The PDK used here is IHP SG13G2 with a modified .lib file: the timing, capacitance and power values were changed, while the .lef, .gds and wire RC files are unchanged. All results below are for the modified .lib, and differ from what the original PDK gives.

**src/rtl/pc_pkg.sv**
```systemverilog
// Shared types, encodings and helpers for the fetch-address (PC) unit.
package pc_pkg;

   // D-stage branch kinds; any code above BR_BGEZALL behaves as BR_NONE.
   typedef enum logic [3:0] {
      BR_NONE    = 4'd0,
      BR_BEQ     = 4'd1,
      BR_BNE     = 4'd2,
      BR_BLEZ    = 4'd3,
      BR_BGTZ    = 4'd4,
      BR_BLTZ    = 4'd5,
      BR_BGEZ    = 4'd6,
      BR_BGEZAL  = 4'd7,
      BR_BGEZALL = 4'd8
   } brOp_e;

   // Delay-slot control: KILL lasts exactly one edge after a not-taken
   // branch-likely, while the doomed slot instruction sits in D.
   typedef enum logic [0:0] {
      ST_RUN  = 1'b0,
      ST_KILL = 1'b1
   } pcState_e;

   localparam logic [31:0] RESET_PC_DEF   = 32'h0000_3000;
   localparam logic [31:0] HANDLER_PC_DEF = 32'h0000_4180;
   localparam logic [31:0] IMEM_BASE_DEF  = 32'h0000_3000;
   localparam logic [31:0] IMEM_SIZE_DEF  = 32'h0000_4000;
   localparam logic [31:0] PC_STEP        = 32'h0000_0004;

   // PC-relative target: word offset scaled by 4, added to the slot address.
   function automatic logic [31:0] branchTarget(input logic [31:0] pcD,
                                                input logic [15:0] imm);
      logic [31:0] offset;
      offset = {{14{imm[15]}}, imm, 2'b00};
      return pcD + PC_STEP + offset;
   endfunction

   // Region jump: keeps the top nibble of the D-stage PC.
   function automatic logic [31:0] jumpTarget(input logic [31:0] pcD,
                                              input logic [25:0] index);
      return {pcD[31:28], index, 2'b00};
   endfunction

   // Fetch address error: misaligned or outside [base, base+size).
   // The bound is formed in 33 bits so a window ending at 2^32 still works.
   function automatic logic fetchFault(input logic [31:0] pc,
                                       input logic [31:0] base,
                                       input logic [31:0] size);
      logic [32:0] limit;
      logic        misaligned;
      logic        belowBase;
      logic        aboveTop;
      limit      = {1'b0, base} + {1'b0, size};
      misaligned = (pc[1:0] != 2'b00);
      belowBase  = ({1'b0, pc} < {1'b0, base});
      aboveTop   = ({1'b0, pc} >= limit);
      return misaligned | belowBase | aboveTop;
   endfunction

endpackage

```
**src/rtl/pc_unit_if.sv**
```systemverilog
// Pipeline-side bundle for the PC unit: D-stage control-transfer inputs,
// M-stage exception/return requests and the fetch-side results.
interface pc_unit_if;
   import pc_pkg::*;

   logic        stall_F;
   logic [31:0] PC_D;
   logic [3:0]  br_op_D;
   logic [31:0] rs_D;
   logic [31:0] rt_D;
   logic [15:0] imm_D;
   logic        j_D;
   logic [25:0] index_D;
   logic        jr_D;
   logic        exc_req;
   logic        eret_req;
   logic [31:0] epc;

   logic [31:0] PC_F;
   logic        taken_D;
   logic        nullify_F;
   logic        adel_F;

   // Pipeline / hazard logic side.
   modport master (
      output stall_F, PC_D, br_op_D, rs_D, rt_D, imm_D,
             j_D, index_D, jr_D, exc_req, eret_req, epc,
      input  PC_F, taken_D, nullify_F, adel_F
   );

   // PC unit side.
   modport slave (
      input  stall_F, PC_D, br_op_D, rs_D, rt_D, imm_D,
             j_D, index_D, jr_D, exc_req, eret_req, epc,
      output PC_F, taken_D, nullify_F, adel_F
   );

endinterface

```
**src/rtl/pc_unit_br_cmp.sv**
```systemverilog
// Branch condition evaluator: purely combinational, operands are treated
// as signed 32-bit values. Unknown branch codes never report a true condition.
module br_cmp
   import pc_pkg::*;
(
   input  logic [3:0]  brOp,
   input  logic [31:0] rs,
   input  logic [31:0] rt,
   output logic        cond
);

   logic rsNeg_s;
   logic rsZero_s;
   logic rsEqRt_s;

   // Sign/zero/equality flags shared by all comparisons.
   always_comb begin
      rsNeg_s  = rs[31];
      rsZero_s = (rs == 32'd0);
      rsEqRt_s = (rs == rt);
   end

   // Select the condition for the requested branch kind.
   always_comb begin
      cond = 1'b0;
      case (brOp_e'(brOp))
         BR_BEQ:     cond = rsEqRt_s;
         BR_BNE:     cond = !rsEqRt_s;
         BR_BLEZ:    cond = rsNeg_s | rsZero_s;
         BR_BGTZ:    cond = !rsNeg_s & !rsZero_s;
         BR_BLTZ:    cond = rsNeg_s;
         BR_BGEZ:    cond = !rsNeg_s;
         BR_BGEZAL:  cond = !rsNeg_s;
         BR_BGEZALL: cond = !rsNeg_s;
         BR_NONE:    cond = 1'b0;
         default:    cond = 1'b0;
      endcase
   end

endmodule

```
**src/rtl/pc_unit.sv**
```systemverilog
// Fetch-address unit: holds PC_F, resolves D-stage branches and jumps,
// services exception entry / eret, and nullifies the delay slot of a
// not-taken branch-likely.
module pc_unit
   import pc_pkg::*;
#(
   parameter logic [31:0] RESET_PC   = RESET_PC_DEF,
   parameter logic [31:0] HANDLER_PC = HANDLER_PC_DEF,
   parameter logic [31:0] IMEM_BASE  = IMEM_BASE_DEF,
   parameter logic [31:0] IMEM_SIZE  = IMEM_SIZE_DEF,
   parameter bit          LIKELY_EN  = 1'b1
)
(
   input  logic       clk,
   input  logic       reset,
   pc_unit_if.slave   bus
);

   pcState_e    state_r;
   pcState_e    stateNext_s;
   logic        killActive_s;
   logic [3:0]  effBrOp_s;
   logic        cond_s;
   logic        isLikely_s;
   logic        taken_s;
   logic        nullify_s;
   logic [31:0] brTarget_s;
   logic [31:0] jTarget_s;
   logic [31:0] nextPc_s;
   logic [31:0] pc_r;
   logic        adel_r;

   // FSM state register; reset drops any pending KILL.
   always_ff @(posedge clk) begin
      if (reset) begin
         state_r <= ST_RUN;
      end else begin
         state_r <= stateNext_s;
      end
   end

   // FSM next state: exception/eret flush any kill, KILL lasts one edge.
   always_comb begin
      stateNext_s = ST_RUN;
      if (bus.exc_req || bus.eret_req) begin
         stateNext_s = ST_RUN;
      end else begin
         case (state_r)
            ST_RUN: begin
               if (nullify_s) begin
                  stateNext_s = ST_KILL;
               end else begin
                  stateNext_s = ST_RUN;
               end
            end
            ST_KILL: stateNext_s = ST_RUN;
            default: stateNext_s = ST_RUN;
         endcase
      end
   end

   // FSM outputs: while killing, the slot's branch code is masked to none.
   always_comb begin
      killActive_s = 1'b0;
      effBrOp_s    = bus.br_op_D;
      case (state_r)
         ST_RUN: begin
            killActive_s = 1'b0;
            effBrOp_s    = bus.br_op_D;
         end
         ST_KILL: begin
            killActive_s = 1'b1;
            effBrOp_s    = BR_NONE;
         end
         default: begin
            killActive_s = 1'b0;
            effBrOp_s    = bus.br_op_D;
         end
      endcase
   end

   br_cmp u_brCmp (
      .brOp (effBrOp_s),
      .rs   (bus.rs_D),
      .rt   (bus.rt_D),
      .cond (cond_s)
   );

   // D-stage transfer decision and branch-likely nullify request.
   always_comb begin
      taken_s    = bus.j_D | bus.jr_D | cond_s;
      isLikely_s = (effBrOp_s == BR_BGEZALL) && !killActive_s;
      if (LIKELY_EN && isLikely_s && !cond_s && !bus.stall_F
          && !bus.exc_req && !bus.eret_req) begin
         nullify_s = 1'b1;
      end else begin
         nullify_s = 1'b0;
      end
   end

   // Candidate redirect targets computed from the D-stage PC.
   always_comb begin
      brTarget_s = branchTarget(bus.PC_D, bus.imm_D);
      jTarget_s  = jumpTarget(bus.PC_D, bus.index_D);
   end

   // Next fetch address by priority; exception/eret ignore the stall.
   always_comb begin
      nextPc_s = pc_r + PC_STEP;
      if (bus.exc_req) begin
         nextPc_s = HANDLER_PC;
      end else if (bus.eret_req) begin
         nextPc_s = bus.epc;
      end else if (bus.stall_F) begin
         nextPc_s = pc_r;
      end else if (bus.j_D) begin
         nextPc_s = jTarget_s;
      end else if (cond_s) begin
         nextPc_s = brTarget_s;
      end else if (bus.jr_D) begin
         nextPc_s = bus.rs_D;
      end else begin
         nextPc_s = pc_r + PC_STEP;
      end
   end

   // PC register with its address-error flag computed alongside, so the
   // flag always describes the PC value being presented.
   always_ff @(posedge clk) begin
      if (reset) begin
         pc_r   <= RESET_PC;
         adel_r <= fetchFault(RESET_PC, IMEM_BASE, IMEM_SIZE);
      end else begin
         pc_r   <= nextPc_s;
         adel_r <= fetchFault(nextPc_s, IMEM_BASE, IMEM_SIZE);
      end
   end

   assign bus.PC_F      = pc_r;
   assign bus.adel_F    = adel_r;
   assign bus.taken_D   = taken_s;
   assign bus.nullify_F = nullify_s;

endmodule

```
**src/flat_wrapper.sv**
```systemverilog
// flat-port wrapper written by rule: the top's interface ports become plain ports
module pc_unit_flat import pc_pkg::*;
#(
   parameter logic [31:0] RESET_PC   = RESET_PC_DEF,
   parameter logic [31:0] HANDLER_PC = HANDLER_PC_DEF,
   parameter logic [31:0] IMEM_BASE  = IMEM_BASE_DEF,
   parameter logic [31:0] IMEM_SIZE  = IMEM_SIZE_DEF,
   parameter bit          LIKELY_EN  = 1'b1
)
  (clk, reset, bus_stall_F, bus_PC_D, bus_br_op_D, bus_rs_D, bus_rt_D, bus_imm_D, bus_j_D, bus_index_D, bus_jr_D, bus_exc_req, bus_eret_req, bus_epc, bus_PC_F, bus_taken_D, bus_nullify_F, bus_adel_F);
  pc_unit_if bus_i ();
  input  logic clk;
  input  logic reset;
  input wire logic [$bits(bus_i.stall_F)-1:0] bus_stall_F;
  input wire logic [$bits(bus_i.PC_D)-1:0] bus_PC_D;
  input wire logic [$bits(bus_i.br_op_D)-1:0] bus_br_op_D;
  input wire logic [$bits(bus_i.rs_D)-1:0] bus_rs_D;
  input wire logic [$bits(bus_i.rt_D)-1:0] bus_rt_D;
  input wire logic [$bits(bus_i.imm_D)-1:0] bus_imm_D;
  input wire logic [$bits(bus_i.j_D)-1:0] bus_j_D;
  input wire logic [$bits(bus_i.index_D)-1:0] bus_index_D;
  input wire logic [$bits(bus_i.jr_D)-1:0] bus_jr_D;
  input wire logic [$bits(bus_i.exc_req)-1:0] bus_exc_req;
  input wire logic [$bits(bus_i.eret_req)-1:0] bus_eret_req;
  input wire logic [$bits(bus_i.epc)-1:0] bus_epc;
  output wire logic [$bits(bus_i.PC_F)-1:0] bus_PC_F;
  output wire logic [$bits(bus_i.taken_D)-1:0] bus_taken_D;
  output wire logic [$bits(bus_i.nullify_F)-1:0] bus_nullify_F;
  output wire logic [$bits(bus_i.adel_F)-1:0] bus_adel_F;
  assign bus_i.stall_F = bus_stall_F;
  assign bus_i.PC_D = bus_PC_D;
  assign bus_i.br_op_D = bus_br_op_D;
  assign bus_i.rs_D = bus_rs_D;
  assign bus_i.rt_D = bus_rt_D;
  assign bus_i.imm_D = bus_imm_D;
  assign bus_i.j_D = bus_j_D;
  assign bus_i.index_D = bus_index_D;
  assign bus_i.jr_D = bus_jr_D;
  assign bus_i.exc_req = bus_exc_req;
  assign bus_i.eret_req = bus_eret_req;
  assign bus_i.epc = bus_epc;
  assign bus_PC_F = bus_i.PC_F;
  assign bus_taken_D = bus_i.taken_D;
  assign bus_nullify_F = bus_i.nullify_F;
  assign bus_adel_F = bus_i.adel_F;
  pc_unit #(.RESET_PC(RESET_PC), .HANDLER_PC(HANDLER_PC), .IMEM_BASE(IMEM_BASE), .IMEM_SIZE(IMEM_SIZE), .LIKELY_EN(LIKELY_EN)) u_core (.clk(clk), .reset(reset), .bus(bus_i));
endmodule
```
**config.mk**
```make
export PLATFORM = ihp-sg13g2
export DESIGN_NAME = pc_unit_flat
export DESIGN_NICKNAME = d
export VERILOG_FILES = /design/src/rtl/pc_pkg.sv /design/src/rtl/pc_unit_if.sv /design/src/rtl/pc_unit_br_cmp.sv /design/src/rtl/pc_unit.sv /design/src/flat_wrapper.sv
export SDC_FILE = /design/constraint.sdc
export NUM_CORES = 1
export LEC_CHECK = 0
export BUFFER_PORTS_ARGS = -buffer_cell sg13g2_buf_2
export CAP_MARGIN = 25
export CORE_MARGIN = 30
export CORE_UTILIZATION = 35
export CTS_BUF_LIST = sg13g2_buf_16
export CTS_CLUSTER_SIZE = 4
export DETAILED_ROUTE_END_ITERATION = 12
export HOLD_SLACK_MARGIN = 0.06
export LIB_FILES = /design/modified/sg13g2_stdcell_typ_1p20V_25C.lib
export PLACE_DENSITY = 0.63
export RECOVER_POWER = 100
export SETUP_SLACK_MARGIN = 0.05
export SLEW_MARGIN = 5
export SYNTH_ARGS = -nofsm -noshare
export SYNTH_HDL_FRONTEND = slang
export SYNTH_SLANG_ARGS = --single-unit
```
**constraint.sdc**
```tcl
create_clock -name clk -period 1.9 [get_ports clk]
set_input_delay 0 -clock clk [delete_from_list [all_inputs] [get_ports clk]]
set_output_delay 0 -clock clk [all_outputs]
set_load 0.01 [all_outputs]
```
**ihp-sg13g2_excerpts/config.mk**
```make
# Excerpt of ihp-sg13g2/config.mk
# The design's config.mk overrides what is set with ?=.
export DONT_USE_CELLS += \
sg13g2_lgcp_1 \
sg13g2_sighold \
sg13g2_slgcp_1 \
sg13g2_dfrbp_2
export CORE_MARGIN ?= 17.5
export PLACE_DENSITY ?= 0.65
export MIN_ROUTING_LAYER    ?= Metal2
export MAX_ROUTING_LAYER    ?= Metal5
```
**ihp-sg13g2_excerpts/tech.lef**
```lef
# Excerpt of ihp-sg13g2/lef/sg13g2_tech.lef
LAYER Metal1
  TYPE ROUTING ;
  DIRECTION HORIZONTAL ;
  PITCH 0.42 ;
  WIDTH 0.16 ;
END Metal1
LAYER Metal2
  TYPE ROUTING ;
  DIRECTION VERTICAL ;
  PITCH 0.48 ;
  WIDTH 0.20 ;
END Metal2
LAYER Metal3
  TYPE ROUTING ;
  DIRECTION HORIZONTAL ;
  PITCH 0.42 ;
  WIDTH 0.20 ;
END Metal3
LAYER Metal4
  TYPE ROUTING ;
  DIRECTION VERTICAL ;
  PITCH 0.48 ;
  WIDTH 0.20 ;
END Metal4
LAYER Metal5
  TYPE ROUTING ;
  DIRECTION HORIZONTAL ;
  PITCH 0.42 ;
  WIDTH 0.20 ;
END Metal5
# Excerpt of ihp-sg13g2/lef/sg13g2_stdcell.lef
SITE CoreSite
  CLASS CORE ;
  SIZE 0.48 BY 3.78 ;
END CoreSite
```
**ihp-sg13g2_excerpts/setRC.tcl**
```tcl
# Excerpt of ihp-sg13g2/setRC.tcl
# Resistance in kohm and capacitance in pF, per um of wire. Final timing uses extracted values instead.
set_layer_rc -layer Metal2 -resistance 2.53519E-03 -capacitance 1.69121E-04
set_layer_rc -layer Metal3 -resistance 1.54329E-03 -capacitance 1.82832E-04
set_layer_rc -layer Metal4 -resistance 6.31424E-04 -capacitance 1.66454E-04
set_layer_rc -layer Metal5 -resistance 6.84051E-04 -capacitance 8.57431E-05
set_wire_rc -signal -resistance 2.07259E-03 -capacitance 1.73072E-04
set_wire_rc -clock -resistance 2.48603E-03 -capacitance 1.44812E-04
```
**ihp-sg13g2_excerpts/modified/cells.lib**
```liberty
/* Modified .lib (not the original IHP SG13G2 values) */
/* An excerpt, not the whole library; the values are the modified ones that the flow read. It holds,
   for a selection of cell families, the type with the most instances after synthesis. It also
   covers part of the worst setup path after synthesis. Delay tables are given for some arcs of that
   path, cut to the rows and columns near its slews and loads. Further tables are examples, with
   their first few index points only. Everything else is left out. */
/* /design/modified/sg13g2_stdcell_typ_1p20V_25C.lib (modified) */
library (sg13g2_stdcell_typ_1p20V_25C) {
  delay_model : table_lookup;
  capacitive_load_unit (1,pf);
  leakage_power_unit : "1pW";
  time_unit : "1ns";
  voltage_unit : "1V";
  nom_voltage : 1.2;
  power_lut_template (POWER_7x7ds1) {
    variable_1 : input_transition_time;
    variable_2 : total_output_net_capacitance;
  }
  lu_table_template (TIMING_DELAY_7x7ds1) {
    variable_1 : input_net_transition;
    variable_2 : total_output_net_capacitance;
  }
  power_lut_template (passive_POWER_7x1ds1) {
    variable_1 : input_transition_time;
  }
  cell (sg13g2_a21oi_1) {
    area : 9.072;
    cell_leakage_power : 83.5682;
    pin (Y) {
      direction : "output";
      function : "!((A1*A2)+B1)";
    }
    pin (A1) {
      direction : "input";
      capacitance : 0.00274267;
    }
    pin (A2) {
      direction : "input";
      capacitance : 0.00277504;
    }
    pin (B1) {
      direction : "input";
      capacitance : 0.00261924;
    }
  }
  cell (sg13g2_a21oi_2) {
    area : 14.5152;
    pin (Y) {
      direction : "output";
      function : "!((A1*A2)+B1)";
      timing () {
        related_pin : "A1";
        timing_sense : negative_unate;
        timing_type : combinational;
        cell_fall (TIMING_DELAY_7x7ds1) {
          index_1 ("0.0966, 0.174, 0.3294");
          index_2 ("0.001, 0.0468");
          values ( \
            "0.0573515, 0.158094", \
            "0.0725988, 0.19124", \
            "0.0935532, 0.24378" \
          );
        }
      }
    }
    pin (A1) {
      direction : "input";
      capacitance : 0.00528987;
    }
    pin (A2) {
      direction : "input";
      capacitance : 0.00553305;
    }
    pin (B1) {
      direction : "input";
      capacitance : 0.0051325;
    }
  }
  cell (sg13g2_and2_1) {
    area : 9.072;
    cell_leakage_power : 105.96;
    pin (X) {
      direction : "output";
      function : "(A*B)";
    }
    pin (A) {
      direction : "input";
      capacitance : 0.00244086;
    }
    pin (B) {
      direction : "input";
      capacitance : 0.00243468;
    }
  }
  cell (sg13g2_and4_1) {
    area : 14.5152;
    pin (X) {
      direction : "output";
      function : "(A*B*C*D)";
      timing () {
        related_pin : "B";
        timing_sense : positive_unate;
        timing_type : combinational;
        cell_rise (TIMING_DELAY_7x7ds1) {
          index_1 ("0.0186, 0.0966");
          index_2 ("0.001, 0.0234");
          values ( \
            "0.0663432, 0.109614", \
            "0.0816639, 0.125083" \
          );
        }
      }
    }
    pin (A) {
      direction : "input";
      capacitance : 0.00227498;
    }
    pin (B) {
      direction : "input";
      capacitance : 0.00239596;
    }
    pin (C) {
      direction : "input";
      capacitance : 0.00239154;
    }
    pin (D) {
      direction : "input";
      capacitance : 0.00239918;
    }
  }
  cell (sg13g2_buf_1) {
    area : 7.2576;
    cell_leakage_power : 50.7458;
    pin (X) {
      direction : "output";
      function : "A";
    }
    pin (A) {
      direction : "input";
      capacitance : 0.00185598;
    }
  }
  cell (sg13g2_buf_2) {
    area : 9.072;
    pin (X) {
      direction : "output";
      function : "A";
      timing () {
        related_pin : "A";
        timing_sense : positive_unate;
        timing_type : combinational;
        cell_rise (TIMING_DELAY_7x7ds1) {
          index_1 ("0.0186, 0.0966");
          index_2 ("0.001, 0.0468");
          values ( \
            "0.0403692, 0.0908654", \
            "0.067326, 0.118601" \
          );
        }
      }
    }
    pin (A) {
      direction : "input";
      capacitance : 0.00214779;
    }
  }
  cell (sg13g2_dfrbpq_1) {
    area : 48.9888;
    cell_leakage_power : 245.048;
    pin (Q) {
      direction : "output";
      function : "IQ";
      timing () {
        related_pin : "CLK";
        timing_sense : non_unate;
        timing_type : rising_edge;
        cell_rise (TIMING_DELAY_7x7ds1) {
          index_1 ("0.0186, 0.0966, 0.174");
          index_2 ("0.001, 0.0234, 0.039");
          values ( \
            "0.148496, 0.210478, 0.251628", \
            "0.184189, 0.246717, 0.287977", \
            "0.208574, 0.270987, 0.312237" \
          );
        }
      }
    }
    pin (CLK) {
      direction : "input";
      capacitance : 0.00312974;
      internal_power () {
        rise_power (passive_POWER_7x1ds1) {
          index_1 ("0.0186, 0.0966");
          values ( \
            "0.0100526, 0.00970106" \
          );
        }
      }
    }
    pin (D) {
      direction : "input";
      capacitance : 0.00160417;
    }
    pin (RESET_B) {
      direction : "input";
      capacitance : 0.00574793;
    }
    ff (IQ,IQN) {
      clear : "RESET_B'";
      clocked_on : "CLK";
      next_state : "D";
    }
  }
  cell (sg13g2_inv_1) {
    area : 5.4432;
    cell_leakage_power : 38.432;
    pin (Y) {
      direction : "output";
      function : "!(A)";
      timing () {
        related_pin : "A";
        timing_sense : negative_unate;
        timing_type : combinational;
        cell_rise (TIMING_DELAY_7x7ds1) {
          index_1 ("0.0186, 0.0966");
          index_2 ("0.001, 0.0234, 0.039");
          values ( \
            "0.0154235, 0.0636727, 0.0961028", \
            "0.0298751, 0.0955342, 0.129256" \
          );
        }
      }
    }
    pin (A) {
      direction : "input";
      capacitance : 0.00260938;
    }
  }
  cell (sg13g2_mux2_1) {
    area : 18.144;
    cell_leakage_power : 130.56;
    pin (X) {
      direction : "output";
      function : "(!S*A0)+(S*A1)";
      timing () {
        related_pin : "A0";
        timing_sense : positive_unate;
        timing_type : combinational;
        cell_rise (TIMING_DELAY_7x7ds1) {
          index_1 ("0.0186, 0.0966");
          index_2 ("0.001, 0.0234, 0.039");
          values ( \
            "0.0552114, 0.104564, 0.135585", \
            "0.0800298, 0.129615, 0.160704" \
          );
        }
      }
    }
    pin (A0) {
      direction : "input";
      capacitance : 0.00266933;
    }
    pin (A1) {
      direction : "input";
      capacitance : 0.00276923;
    }
    pin (S) {
      direction : "input";
      capacitance : 0.0048483;
    }
  }
  cell (sg13g2_nand2_1) {
    area : 7.2576;
    cell_leakage_power : 51.9972;
    pin (Y) {
      direction : "output";
      function : "!(A*B)";
    }
    pin (A) {
      direction : "input";
      capacitance : 0.0031168;
    }
    pin (B) {
      direction : "input";
      capacitance : 0.00321637;
    }
  }
  cell (sg13g2_nand4_1) {
    area : 10.8864;
    pin (Y) {
      direction : "output";
      function : "!(A*B*C*D)";
      timing () {
        related_pin : "C";
        timing_sense : negative_unate;
        timing_type : combinational;
        cell_fall (TIMING_DELAY_7x7ds1) {
          index_1 ("0.0186, 0.0966");
          index_2 ("0.001, 0.0234");
          values ( \
            "0.0546409, 0.177409", \
            "0.0723396, 0.1981" \
          );
        }
      }
    }
    pin (A) {
      direction : "input";
      capacitance : 0.00310071;
    }
    pin (B) {
      direction : "input";
      capacitance : 0.00325117;
    }
    pin (C) {
      direction : "input";
      capacitance : 0.0032714;
    }
    pin (D) {
      direction : "input";
      capacitance : 0.00323929;
    }
  }
  cell (sg13g2_nor2_1) {
    area : 7.2576;
    cell_leakage_power : 45.6079;
    pin (Y) {
      direction : "output";
      function : "!(A+B)";
    }
    pin (A) {
      direction : "input";
      capacitance : 0.00304068;
    }
    pin (B) {
      direction : "input";
      capacitance : 0.00291906;
    }
  }
  cell (sg13g2_nor4_2) {
    area : 21.7728;
    pin (Y) {
      direction : "output";
      function : "!(A+B+C+D)";
      timing () {
        related_pin : "A";
        timing_sense : negative_unate;
        timing_type : combinational;
        cell_fall (TIMING_DELAY_7x7ds1) {
          index_1 ("0.0186, 0.0966");
          index_2 ("0.001, 0.0468");
          values ( \
            "0.0262531, 0.079973", \
            "0.0583199, 0.125377" \
          );
        }
      }
    }
    pin (A) {
      direction : "input";
      capacitance : 0.00575888;
    }
    pin (B) {
      direction : "input";
      capacitance : 0.00571716;
    }
    pin (C) {
      direction : "input";
      capacitance : 0.00567206;
    }
    pin (D) {
      direction : "input";
      capacitance : 0.00553397;
    }
  }
  cell (sg13g2_o21ai_1) {
    area : 9.072;
    cell_leakage_power : 50.656;
    pin (Y) {
      direction : "output";
      function : "!((A1+A2)*B1)";
      timing () {
        related_pin : "A2";
        timing_sense : negative_unate;
        timing_type : combinational;
        cell_rise (TIMING_DELAY_7x7ds1) {
          index_1 ("0.0186, 0.0966");
          index_2 ("0.001, 0.0234");
          values ( \
            "0.0374296, 0.138473", \
            "0.0562543, 0.161275" \
          );
        }
      }
      internal_power () {
        related_pin : "B1";
        rise_power (POWER_7x7ds1) {
          index_1 ("0.0186, 0.0966");
          index_2 ("0.001, 0.0234");
          values ( \
            "0.00188149, 0.00245205", \
            "0.0017111, 0.00218983" \
          );
        }
      }
    }
    pin (A1) {
      direction : "input";
      capacitance : 0.00320297;
    }
    pin (A2) {
      direction : "input";
      capacitance : 0.00317357;
    }
    pin (B1) {
      direction : "input";
      capacitance : 0.00304915;
    }
  }
  cell (sg13g2_or2_1) {
    area : 9.072;
    cell_leakage_power : 70.0859;
    pin (X) {
      direction : "output";
      function : "(A+B)";
      timing () {
        related_pin : "A";
        timing_sense : positive_unate;
        timing_type : combinational;
        cell_rise (TIMING_DELAY_7x7ds1) {
          index_1 ("0.0186, 0.0966, 0.174");
          index_2 ("0.001, 0.0234");
          values ( \
            "0.0383294, 0.0831919", \
            "0.0636007, 0.108819", \
            "0.079898, 0.125708" \
          );
        }
      }
    }
    pin (A) {
      direction : "input";
      capacitance : 0.00278969;
    }
    pin (B) {
      direction : "input";
      capacitance : 0.00259575;
    }
  }
  cell (sg13g2_tiehi) {
    area : 7.2576;
    cell_leakage_power : 31.9364;
    pin (L_HI) {
      direction : "output";
      function : "1";
    }
  }
  cell (sg13g2_xnor2_1) {
    area : 14.5152;
    cell_leakage_power : 114.913;
    pin (Y) {
      direction : "output";
      function : "!(A^B)";
      timing () {
        related_pin : "A";
        timing_sense : non_unate;
        timing_type : combinational;
        cell_rise (TIMING_DELAY_7x7ds1) {
          index_1 ("0.0186, 0.0966");
          index_2 ("0.001, 0.0234, 0.039");
          values ( \
            "0.0293739, 0.100664, 0.149227", \
            "0.0442464, 0.118035, 0.166795" \
          );
        }
      }
      internal_power () {
        related_pin : "B";
        rise_power (POWER_7x7ds1) {
          index_1 ("0.0186, 0.0966");
          index_2 ("0.001, 0.0234, 0.039");
          values ( \
            "0.00660237, 0.00657493, 0.00642514", \
            "0.0063225, 0.00645335, 0.00642155" \
          );
        }
      }
    }
    pin (A) {
      direction : "input";
      capacitance : 0.00562179;
    }
    pin (B) {
      direction : "input";
      capacitance : 0.00508831;
    }
  }
}
```
# results with the modified .lib
Word level (Yosys, flattened, before mapping)
Cells that the tools add are included.
{ "totals": {"ff_bits": 34, "output_inout_bits": 35, "elab_cells": 54, "input_bits": 181} }
{ "classes": {"mux": 12, "n_lt_le_gt_ge": 2, "bitwise": 7, "reduce_logical": 18, "eq_ne": 9, "addsub": 3} }
{ "op_table": {"columns": ["operator", "count"], "rows": [
  ["2-to-1 mux 32 bit", 6],
  ["adder 32 x 3 -> 32 bit, second input constant", 2],
  ["adder 32 bit", 1],
  ["== test 32 bit", 1],
  [">= comparator 32 x 15 -> 1 bit, second input constant", 1],
  ["zero test 32 bit", 1],
  ["less-than comparator 32 x 14 -> 1 bit, second input constant", 1],
  ["== test 4 x 3 -> 1 bit, second input constant", 4],
  ["== test 4 x 2 -> 1 bit, second input constant", 2],
  ["zero test 1 bit", 8],
  ["case mux 4 bit (2 select lines)", 1],
  ["case mux 1 bit (6 select lines)", 1],
  ["logical AND 1 bit", 5],
  ["OR 1 bit", 5],
  ["== test 4 x 1 -> 1 bit, second input constant", 1],
  ["== test 4 bit, second input constant", 1],
  ["case mux 1 bit (2 select lines)", 2],
  ["OR reduction 3 bit", 1],
  ["2-to-1 mux 1 bit", 2],
  ["nonzero test 2 bit", 1],
  ["OR reduction 2 bit", 1],
  ["AND 1 bit", 1],
  ["logical OR 1 bit", 1],
  ["NOT 1 bit", 1]
]} }

Depth between registers and ports, before layout
{ "logic_depth": {"word_depth": 13, "mapped_depth": 17, "ltp_nobuf": 12} }

Hierarchy
Synthesis repeated with hierarchy kept, for this count alone.
{ "hier_totals": {"hier_cells": 1074, "hier_area_um2": 11933.9} }
{ "by_module_without_submodules": {"columns": ["mod", "area_each_um2", "cells_each", "seq_area_each_um2", "instances"], "rows": [
  ["pc_unit", 11044.9, 1001, 1665.6, 1],
  ["br_cmp", 889.0, 73, 0.0, 1]
]} }

Worst setup path after synthesis
OpenSTA, ideal clock, no wires.
{ "synth_timing": {"path_kind": "reg-to-reg", "startpoint": "register u_core.pc_r[2], in the netlist u_core.bus.PC_F[2]", "endpoint": "register u_core.adel_r, in the netlist u_core.bus.adel_F", "path_buffers": 2, "period_less_slack_ns": 1.532, "arrival_time_ns": 1.414, "stages_incl_launch_ff": 15, "setup_slack_ns": 0.368, "required_time_ns": 1.783, "setup_ns": 0.117, "cell_sequence": "dfrbpq_1 buf_2 and4_1 buf_2 nand3_1 nor4_2 nand3_1 a21oi_1 a21oi_1 o21ai_1 nor4_2 nor3_2 nand4_1 nor4_2 a21oi_2"} }
{ "synth_via": {"elab_chain_len": 10, "elab_cells_between_ends": 11, "cone_classes": "1 x add/sub; 2 x order compare; 6 x mux; 2 x bitwise"} }
{ "synth_lines": {"columns": ["item", "line_no", "rtl"], "rows": [
  ["start, declared", "pc_unit.sv:30", "logic [31:0] pc_r;"],
  ["start signal, assigned", "pc_unit.sv:134", "pc_r <= nextPc_s;"],
  ["adder 32 x 3 -> 32 bit", null, null],
  ["2-to-1 mux 32 bit", "pc_unit.sv:120", "end else if (bus.jr_D) begin"],
  ["2-to-1 mux 32 bit", "pc_unit.sv:118", "end else if (cond_s) begin"],
  ["2-to-1 mux 32 bit", "pc_unit.sv:116", "end else if (bus.j_D) begin"],
  ["2-to-1 mux 32 bit *", "pc_unit.sv:114", "end else if (bus.stall_F) begin"],
  ["2-to-1 mux 32 bit *", "pc_unit.sv:112", "end else if (bus.eret_req) begin"],
  ["2-to-1 mux 32 bit *", "pc_unit.sv:110", "if (bus.exc_req) begin"],
  ["less-than comparator 32 x 14 -> 1 bit", "pc_pkg.sv:55", "belowBase = ({1'b0, pc} < {1'b0, base});"],
  ["OR 1 bit", "pc_pkg.sv:57", "return misaligned | belowBase | aboveTop;"],
  ["OR 1 bit *", "pc_pkg.sv:57", null],
  ["end signal, assigned", "pc_unit.sv:132", "adel_r <= fetchFault(RESET_PC, IMEM_BASE, IMEM_SIZE);"],
  ["end signal, assigned", "pc_unit.sv:135", "adel_r <= fetchFault(nextPc_s, IMEM_BASE, IMEM_SIZE);"],
  ["end, declared", "pc_unit.sv:31", "logic adel_r;"]
]} }
Mark *: on every way between the ends. The rest lies on a longest branch, timed or not.
A chain may end at the register's enable or synchronous reset.

Worst setup path after layout
{ "layout_timing": {"startpoint": "input bus_rs_D[6]", "endpoint": "register u_core.pc_r[10], in the netlist u_core.bus.PC_F[10]"} }
{ "layout_via": {"elab_chain_len": 9, "elab_cells_between_ends": 12, "cone_classes": "1 x eq/ne; 6 x mux; 2 x bitwise; 3 x reduce/logical"} }
{ "layout_lines": {"columns": ["item", "line_no", "rtl"], "rows": [
  ["start, declared", "flat_wrapper.sv:17", "input wire logic [$bits(bus_i.rs_D)-1:0] bus_rs_D;"],
  ["zero test 32 bit", "pc_unit_br_cmp.sv:19", "rsZero_s = (rs == 32'd0);"],
  ["zero test 1 bit", "pc_unit_br_cmp.sv:30", "BR_BGTZ: cond = !rsNeg_s & !rsZero_s;"],
  ["AND 1 bit", "pc_unit_br_cmp.sv:30", null],
  ["case mux 1 bit (6 select lines) *", "pc_unit_br_cmp.sv:26", "case (brOp_e'(brOp))"],
  ["2-to-1 mux 32 bit *", "pc_unit.sv:118", null],
  ["2-to-1 mux 32 bit *", "pc_unit.sv:116", null],
  ["2-to-1 mux 32 bit *", "pc_unit.sv:114", null],
  ["2-to-1 mux 32 bit *", "pc_unit.sv:112", null],
  ["2-to-1 mux 32 bit *", "pc_unit.sv:110", null]
]} }
Marked as above.

The excerpt's cells in the synthesized netlist
{ "synth_cell_usage": {"columns": ["cell_type", "count", "area_um2"], "rows": [
  ["nor2_1", 97, 704.0],
  ["nand2_1", 96, 696.7],
  ["o21ai_1", 94, 852.8],
  ["xnor2_1", 90, 1306.4],
  ["buf_1", 73, 529.8],
  ["a21oi_1", 69, 626.0],
  ["inv_1", 50, 272.2],
  ["dfrbpq_1", 34, 1665.6],
  ["nand4_1", 27, 293.9],
  ["and2_1", 23, 208.7],
  ["mux2_1", 19, 344.7],
  ["buf_2", 17, 154.2],
  ["nor4_2", 12, 261.3],
  ["or2_1", 9, 81.6],
  ["and4_1", 7, 101.6],
  ["a21oi_2", 2, 29.0],
  ["tiehi", 1, 7.3],
  ["types not in the excerpt (17)", 245, 2860.3],
  ["all cells", 965, 10996.1]
]} }

Cell delays on the worst setup path before layout
OpenSTA, ideal clock, no wires.
{ "synth_path_start": {"path_kind": "reg-to-reg", "launch_clock_arrival_ns": 0.0000} }
{ "synth_arcs": {"columns": ["cell_type", "pins", "edges", "input_slew_ns", "fanout", "load_pF", "arc_delay_ns", "out_arrival_ns"], "rows": [
  ["dfrbpq_1", "CLK -> Q", "rise -> rise", 0.0000, 2, 0.0122, 0.1709, 0.1709],
  ["buf_2", "A -> X", "rise -> rise", 0.0571, 7, 0.0231, 0.0782, 0.2490],
  ["and4_1", "B -> X", "rise -> rise", 0.0424, 1, 0.0022, 0.0733, 0.3224],
  ["buf_2", "A -> X", "rise -> rise", 0.0187, 6, 0.0219, 0.0634, 0.3858],
  ["nand3_1", "B -> Y", "rise -> fall", 0.0400, 4, 0.0150, 0.1011, 0.4869],
  ["nor4_2", "A -> Y", "fall -> rise", 0.1037, 5, 0.0177, 0.2266, 0.7135],
  ["nand3_1", "B -> Y", "rise -> fall", 0.2038, 2, 0.0078, 0.1042, 0.8176],
  ["a21oi_1", "A1 -> Y", "fall -> rise", 0.0753, 1, 0.0027, 0.0683, 0.8860],
  ["a21oi_1", "B1 -> Y", "rise -> fall", 0.0533, 1, 0.0030, 0.0338, 0.9198],
  ["o21ai_1", "A2 -> Y", "fall -> rise", 0.0471, 1, 0.0057, 0.0658, 0.9855],
  ["nor4_2", "A -> Y", "rise -> fall", 0.0613, 2, 0.0084, 0.0536, 1.0392],
  ["nor3_2", "A -> Y", "fall -> rise", 0.0387, 1, 0.0034, 0.0826, 1.1218],
  ["nand4_1", "C -> Y", "rise -> fall", 0.0584, 1, 0.0057, 0.0899, 1.2117],
  ["nor4_2", "B -> Y", "fall -> rise", 0.0743, 1, 0.0052, 0.1425, 1.3543],
  ["a21oi_2", "A1 -> Y", "rise -> fall", 0.1030, 1, 0.0016, 0.0600, 1.4143]
]} }
{ "synth_path_end": {"arrival_time_ns": 1.4143, "required_time_ns": 1.7826, "setup_slack_ns": 0.3683} }

# results with the modified .lib
==> results.py <==
metrics = {
    "status": {
        "outcome": "finished clean",
    },
    "global_routing": {
        "antenna_found_initial": 0,
        "grt.overflow.total": 0,
        "grt_pass1_wl_um": 53400,
        "grt_max_degree": 9,
        "grt.total_usage_pct": 8.556,
        "number_of_global_route_vias_before_repair": 7523,
    },
    "die": {
        "pin_count": 216,
        "placementRows": 46,
        "dieArea_um2": 56290,
        "die_height_um": 237.3,
        "dieWidth_um": 237.3,
        "core_um2": 30710,
        "tapcell.inserted": 0,
        "floorplan.initialDensity_pct": 35.80,
    },
    "drt": {
        "detailroute.via_count": 7403,
        "detail-route-antenna-nets": 0,
        "dr.pass1.iters": 4,
        "remaining_design_rule_violation_count": 0,
        "avg_wl_per_cell_um": 30.79,
        "initial_detailed_routing_violation_count": 375,
        "drt_wl_total_um": 37440,
        "route.detailed.vias_per_inst": 6.088,
    },
    "timing": {
        "clock.fmax_ghz": 0.5740,
        "fin_crit_ns": 1.742,
        "hold_viol_final": 0,
        "timing_max_transition_violations_final": 0,
        "setup_tns_ns": 0,
        "timing.slew.headroom_pct": 86.03,
        "setup_repair_after_global_routing_missed_its_margin": "false",
        "worstMarginPinSlew_ns": 0.3503,
        "setup_violating_endpoint_count_in_the_final_report": 0,
        "finalClockSkew_ns": 0.004093,
        "timing.final.ws_setup_ns": 0.1578,
        "drv_fanout": 0,
        "post-route-period-util_pct": 91.69,
    },
    "yosys": {
        "synth_area_um2": 11000,
        "synth_common_cells": "sg13g2_nor2_1, sg13g2_nand2_1, sg13g2_o21ai_1, sg13g2_xnor2_1, sg13g2_buf_1",
        "synth_largest_type_area_fraction_pct": 15.15,
        "synth_seq_area_share_pct": 15.15,
        "cell_with_the_most_instances_after_synthesis": "sg13g2_nor2_1",
        "synth_cell_types": 34,
        "synth_top_cells_by_area": "sg13g2_dfrbpq_1, sg13g2_xnor2_1, sg13g2_o21ai_1",
        "synth-warning-count": 1,
        "count_of_mapped_cells_out_of_synthesis": 965,
        "synth_register_bits": 34,
        "postSynthAreaPerCell_um2": 11.40,
        "library_cell_occupying_the_most_area_in_the_post_synthesis_netlist": "sg13g2_dfrbpq_1",
        "prevailing_post_synth_register_cell": "sg13g2_dfrbpq_1",
    },
    "cts": {
        "cts.path.max_buffers": 2,
        "ctsHtreeMaxLevel": 3,
        "cts.sink_count": 34,
        "insertion_delay_ns": 0.11,
        "tritoncts_clock_tree": "built",
        "cts_root_buffer": "sg13g2_buf_16",
        "cts-buffers-inserted": 9,
        "clk_transition_reported_paths_ns": 0.02,
    },
    "worst_setup_path": {
        "reg_to_reg_critical_path_startpoint": "u_core.bus.PC_F[2]$_SDFF_PP0_",
        "worstSetupEndpoint": "u_core.bus.PC_F[10]$_SDFF_PP0_",
        "critical_path.startpoint_type": "input port",
        "critical_path_required_ns": 1.89,
        "critical_path.startpoint": "bus_rs_D[6]",
        "cp_cell_sequence": "buf_1 -> xnor2_1 -> nand4_1 -> nor4_1 -> a221oi_1 -> nor3_2 -> buf_1 -> buf_1 -> buf_1 -> nand2_1 -> o21ai_1 -> o21ai_1 -> nor2_1 -> a21oi_1 -> a22oi_1 -> nor2_1 -> dlygate4sd3_1",
        "worst_r2r_path_depth": 13,
        "setup.worst_path.end_class": "flip-flop",
        "reg2reg_setup_slack_ns": 0.17,
        "worst_r2r_endpoint": "u_core.bus.adel_F$_SDFF_PP0_",
        "worst_ep_arrival_time_ns": 1.74,
        "worst-setup-path-type": "input port to flip-flop",
        "cp_common_cell": "sg13g2_buf_1",
        "cp_max_fo": 7,
        "longest_individual_stage_delay_on_the_worst_path_ns": 0.27,
        "critPathSlowestCell": "sg13g2_nor4_1",
    },
    "min_path": {
        "hold_path.class": "input port to flip-flop",
    },
    "power_and_ir_drop": {
        "power_report.internal_total_mw": 1.792,
        "vdd.ir_drop.worst_mv": 5.044,
        "total_switching_power_uw": 832.3,
        "p_seq_share_pct": 36.3,
        "pwr-share-comb_pct": 32.9,
        "leakage_power_figure_nw": 612.0,
        "power_density_nw_per_um2": 194.8,
        "clkPwrFrac_pct": 30.8,
        "p_sw_share_pct": 31.71,
    },
    "placement": {
        "port-buffer-count": 215,
        "final_estimated_routing_congestion_in_global_placement": 0.6171,
        "post_dp_hpwl_um": 32720,
        "post_place_setup_slack_ns": 0.1094,
    },
    "finish": {
        "post_route_cells_drive_above_1_share_pct": 17.11,
        "num-nets-final": 1393,
        "areaGrowthSynthToFinish_pct": 22.50,
        "count_of_antenna_diodes_in_the_layout": 0,
    },
    "run": {
        "max-cap-violations": 0,
    },
}
## power by group through the flow
stage / Combinational, mW / Sequential [mW] / Clock (mW)
floorplan: 0.547 / 0.950 / 0
global placement: 0.837 / 0.956 / 0
detailed placement: 0.845 / 0.956 / 0
CTS: 0.866 / 0.952 / 0.814
global route: 0.964 / 0.956 / 0.849
finish: 0.864 / 0.952 / 0.809
## how the worst min path moves through the flow
stage	startpoint	cells after the start	to
6_report	bus_epc[20]	3	u_core.bus.PC_F[20]$_SDFF_PP0_
5_1_grt	bus_epc[20]	3	u_core.bus.PC_F[20]$_SDFF_PP0_
4_1_cts	bus_epc[20]	3	u_core.bus.PC_F[20]$_SDFF_PP0_
3_5_place_dp	reset	2	u_core.bus.PC_F[10]$_SDFF_PP0_
3_3_place_gp	reset	2	u_core.bus.PC_F[10]$_SDFF_PP0_
2_1_floorplan	bus_br_op_D[3]	3	bus_nullify_F
## cell families (layout without fill, tap and decap cells)
family,count (synthesis),after routing,synth area share (%)
buffers and inverters,148,366,10.36
flip-flops,34,34,15.15
XOR/XNOR,110,110,14.52
AO/OA/AOI/OAI,236,236,21.92
other,1,34,0.06600
multiplexers,19,19,3.135
AND/OR/NAND/NOR,417,417,34.85
## worst max-delay path, delay by kind of cell
kind                   cells  cell delay (ns)
AND/OR/NAND/NOR            6             0.61
buffers and inverters      5             0.68
XOR/XNOR                   1             0.06
AO/OA/AOI/OAI              5             0.37
## layout by cell type, fill, tap and decap left out, types with 23 or more instances in the layout
cell	synthesis	final
sg13g2_a21oi_1	69	69
sg13g2_a221oi_1	27	27
sg13g2_a22oi_1	26	26
sg13g2_and2_1	23	23
sg13g2_buf_1	73	106
sg13g2_buf_2	17	179
sg13g2_dfrbpq_1	34	34
sg13g2_inv_1	50	56
sg13g2_nand2_1	96	96
sg13g2_nand3_1	32	32
sg13g2_nand4_1	27	27
sg13g2_nor2_1	97	97
sg13g2_nor3_1	25	24
sg13g2_o21ai_1	94	94
sg13g2_tiehi	1	34
sg13g2_xnor2_1	90	90
## area by class of cell
type	instances	area [um2]
Fill cell	2075	17240
Multi-Input combinational cell	782	8192
Timing Repair Buffer	301	2654
Sequential cell	34	1666
Clock buffer	9	408.2
Inverter	50	272.2
Tie cell	34	246.8
Clock inverter	6	32.66
## state kept, by name (all words and copies together) (netlist names)
| register | count |
|---|---|
| u_core.state_r | 1 |
| u_core.bus.adel_F | 1 |
| u_core.bus.PC_F | 32 |
## stage by stage
step | hold WS, ns | instances | total power [mW] | area [um2] | utilization, %
2_1_floorplan | 0.08662 | 998 | 1.497 | 11240 | -
3_3_place_gp | 0.1428 | 1184 | 1.793 | 12820 | 41.75
5_1_grt | 0.07678 | 1216 | 2.770 | 13470 | 43.86
3_5_place_dp | 0.1386 | 1184 | 1.801 | 12820 | 41.75
4_1_cts | 0.06611 | 1215 | 2.633 | 13530 | 44.04
6_report | 0.07853 | 1216 | 2.625 | 13470 | 43.86
## metal layers
| metal | track usage, % | share of wire [%] | wire (um) |
|---|---|---|---|
| Metal2 | 20.42 | 49 | 18390 |
| Metal3 | 14.34 | 47 | 17730 |
| Metal4 | 0.07851 | 3.5 | 1322 |
| Metal5 | 0 | 0 | 0 |
## repair_timing
action | in CTS | in global routing
gates resized for setup | 0 | 2
endpoints found under the setup margin | 0 | 1
hold buffers | 16 | 0
setup buffers | 0 | 1
hold endpoints to repair | 16 | 0
Power figures use the tool's default switching activity.
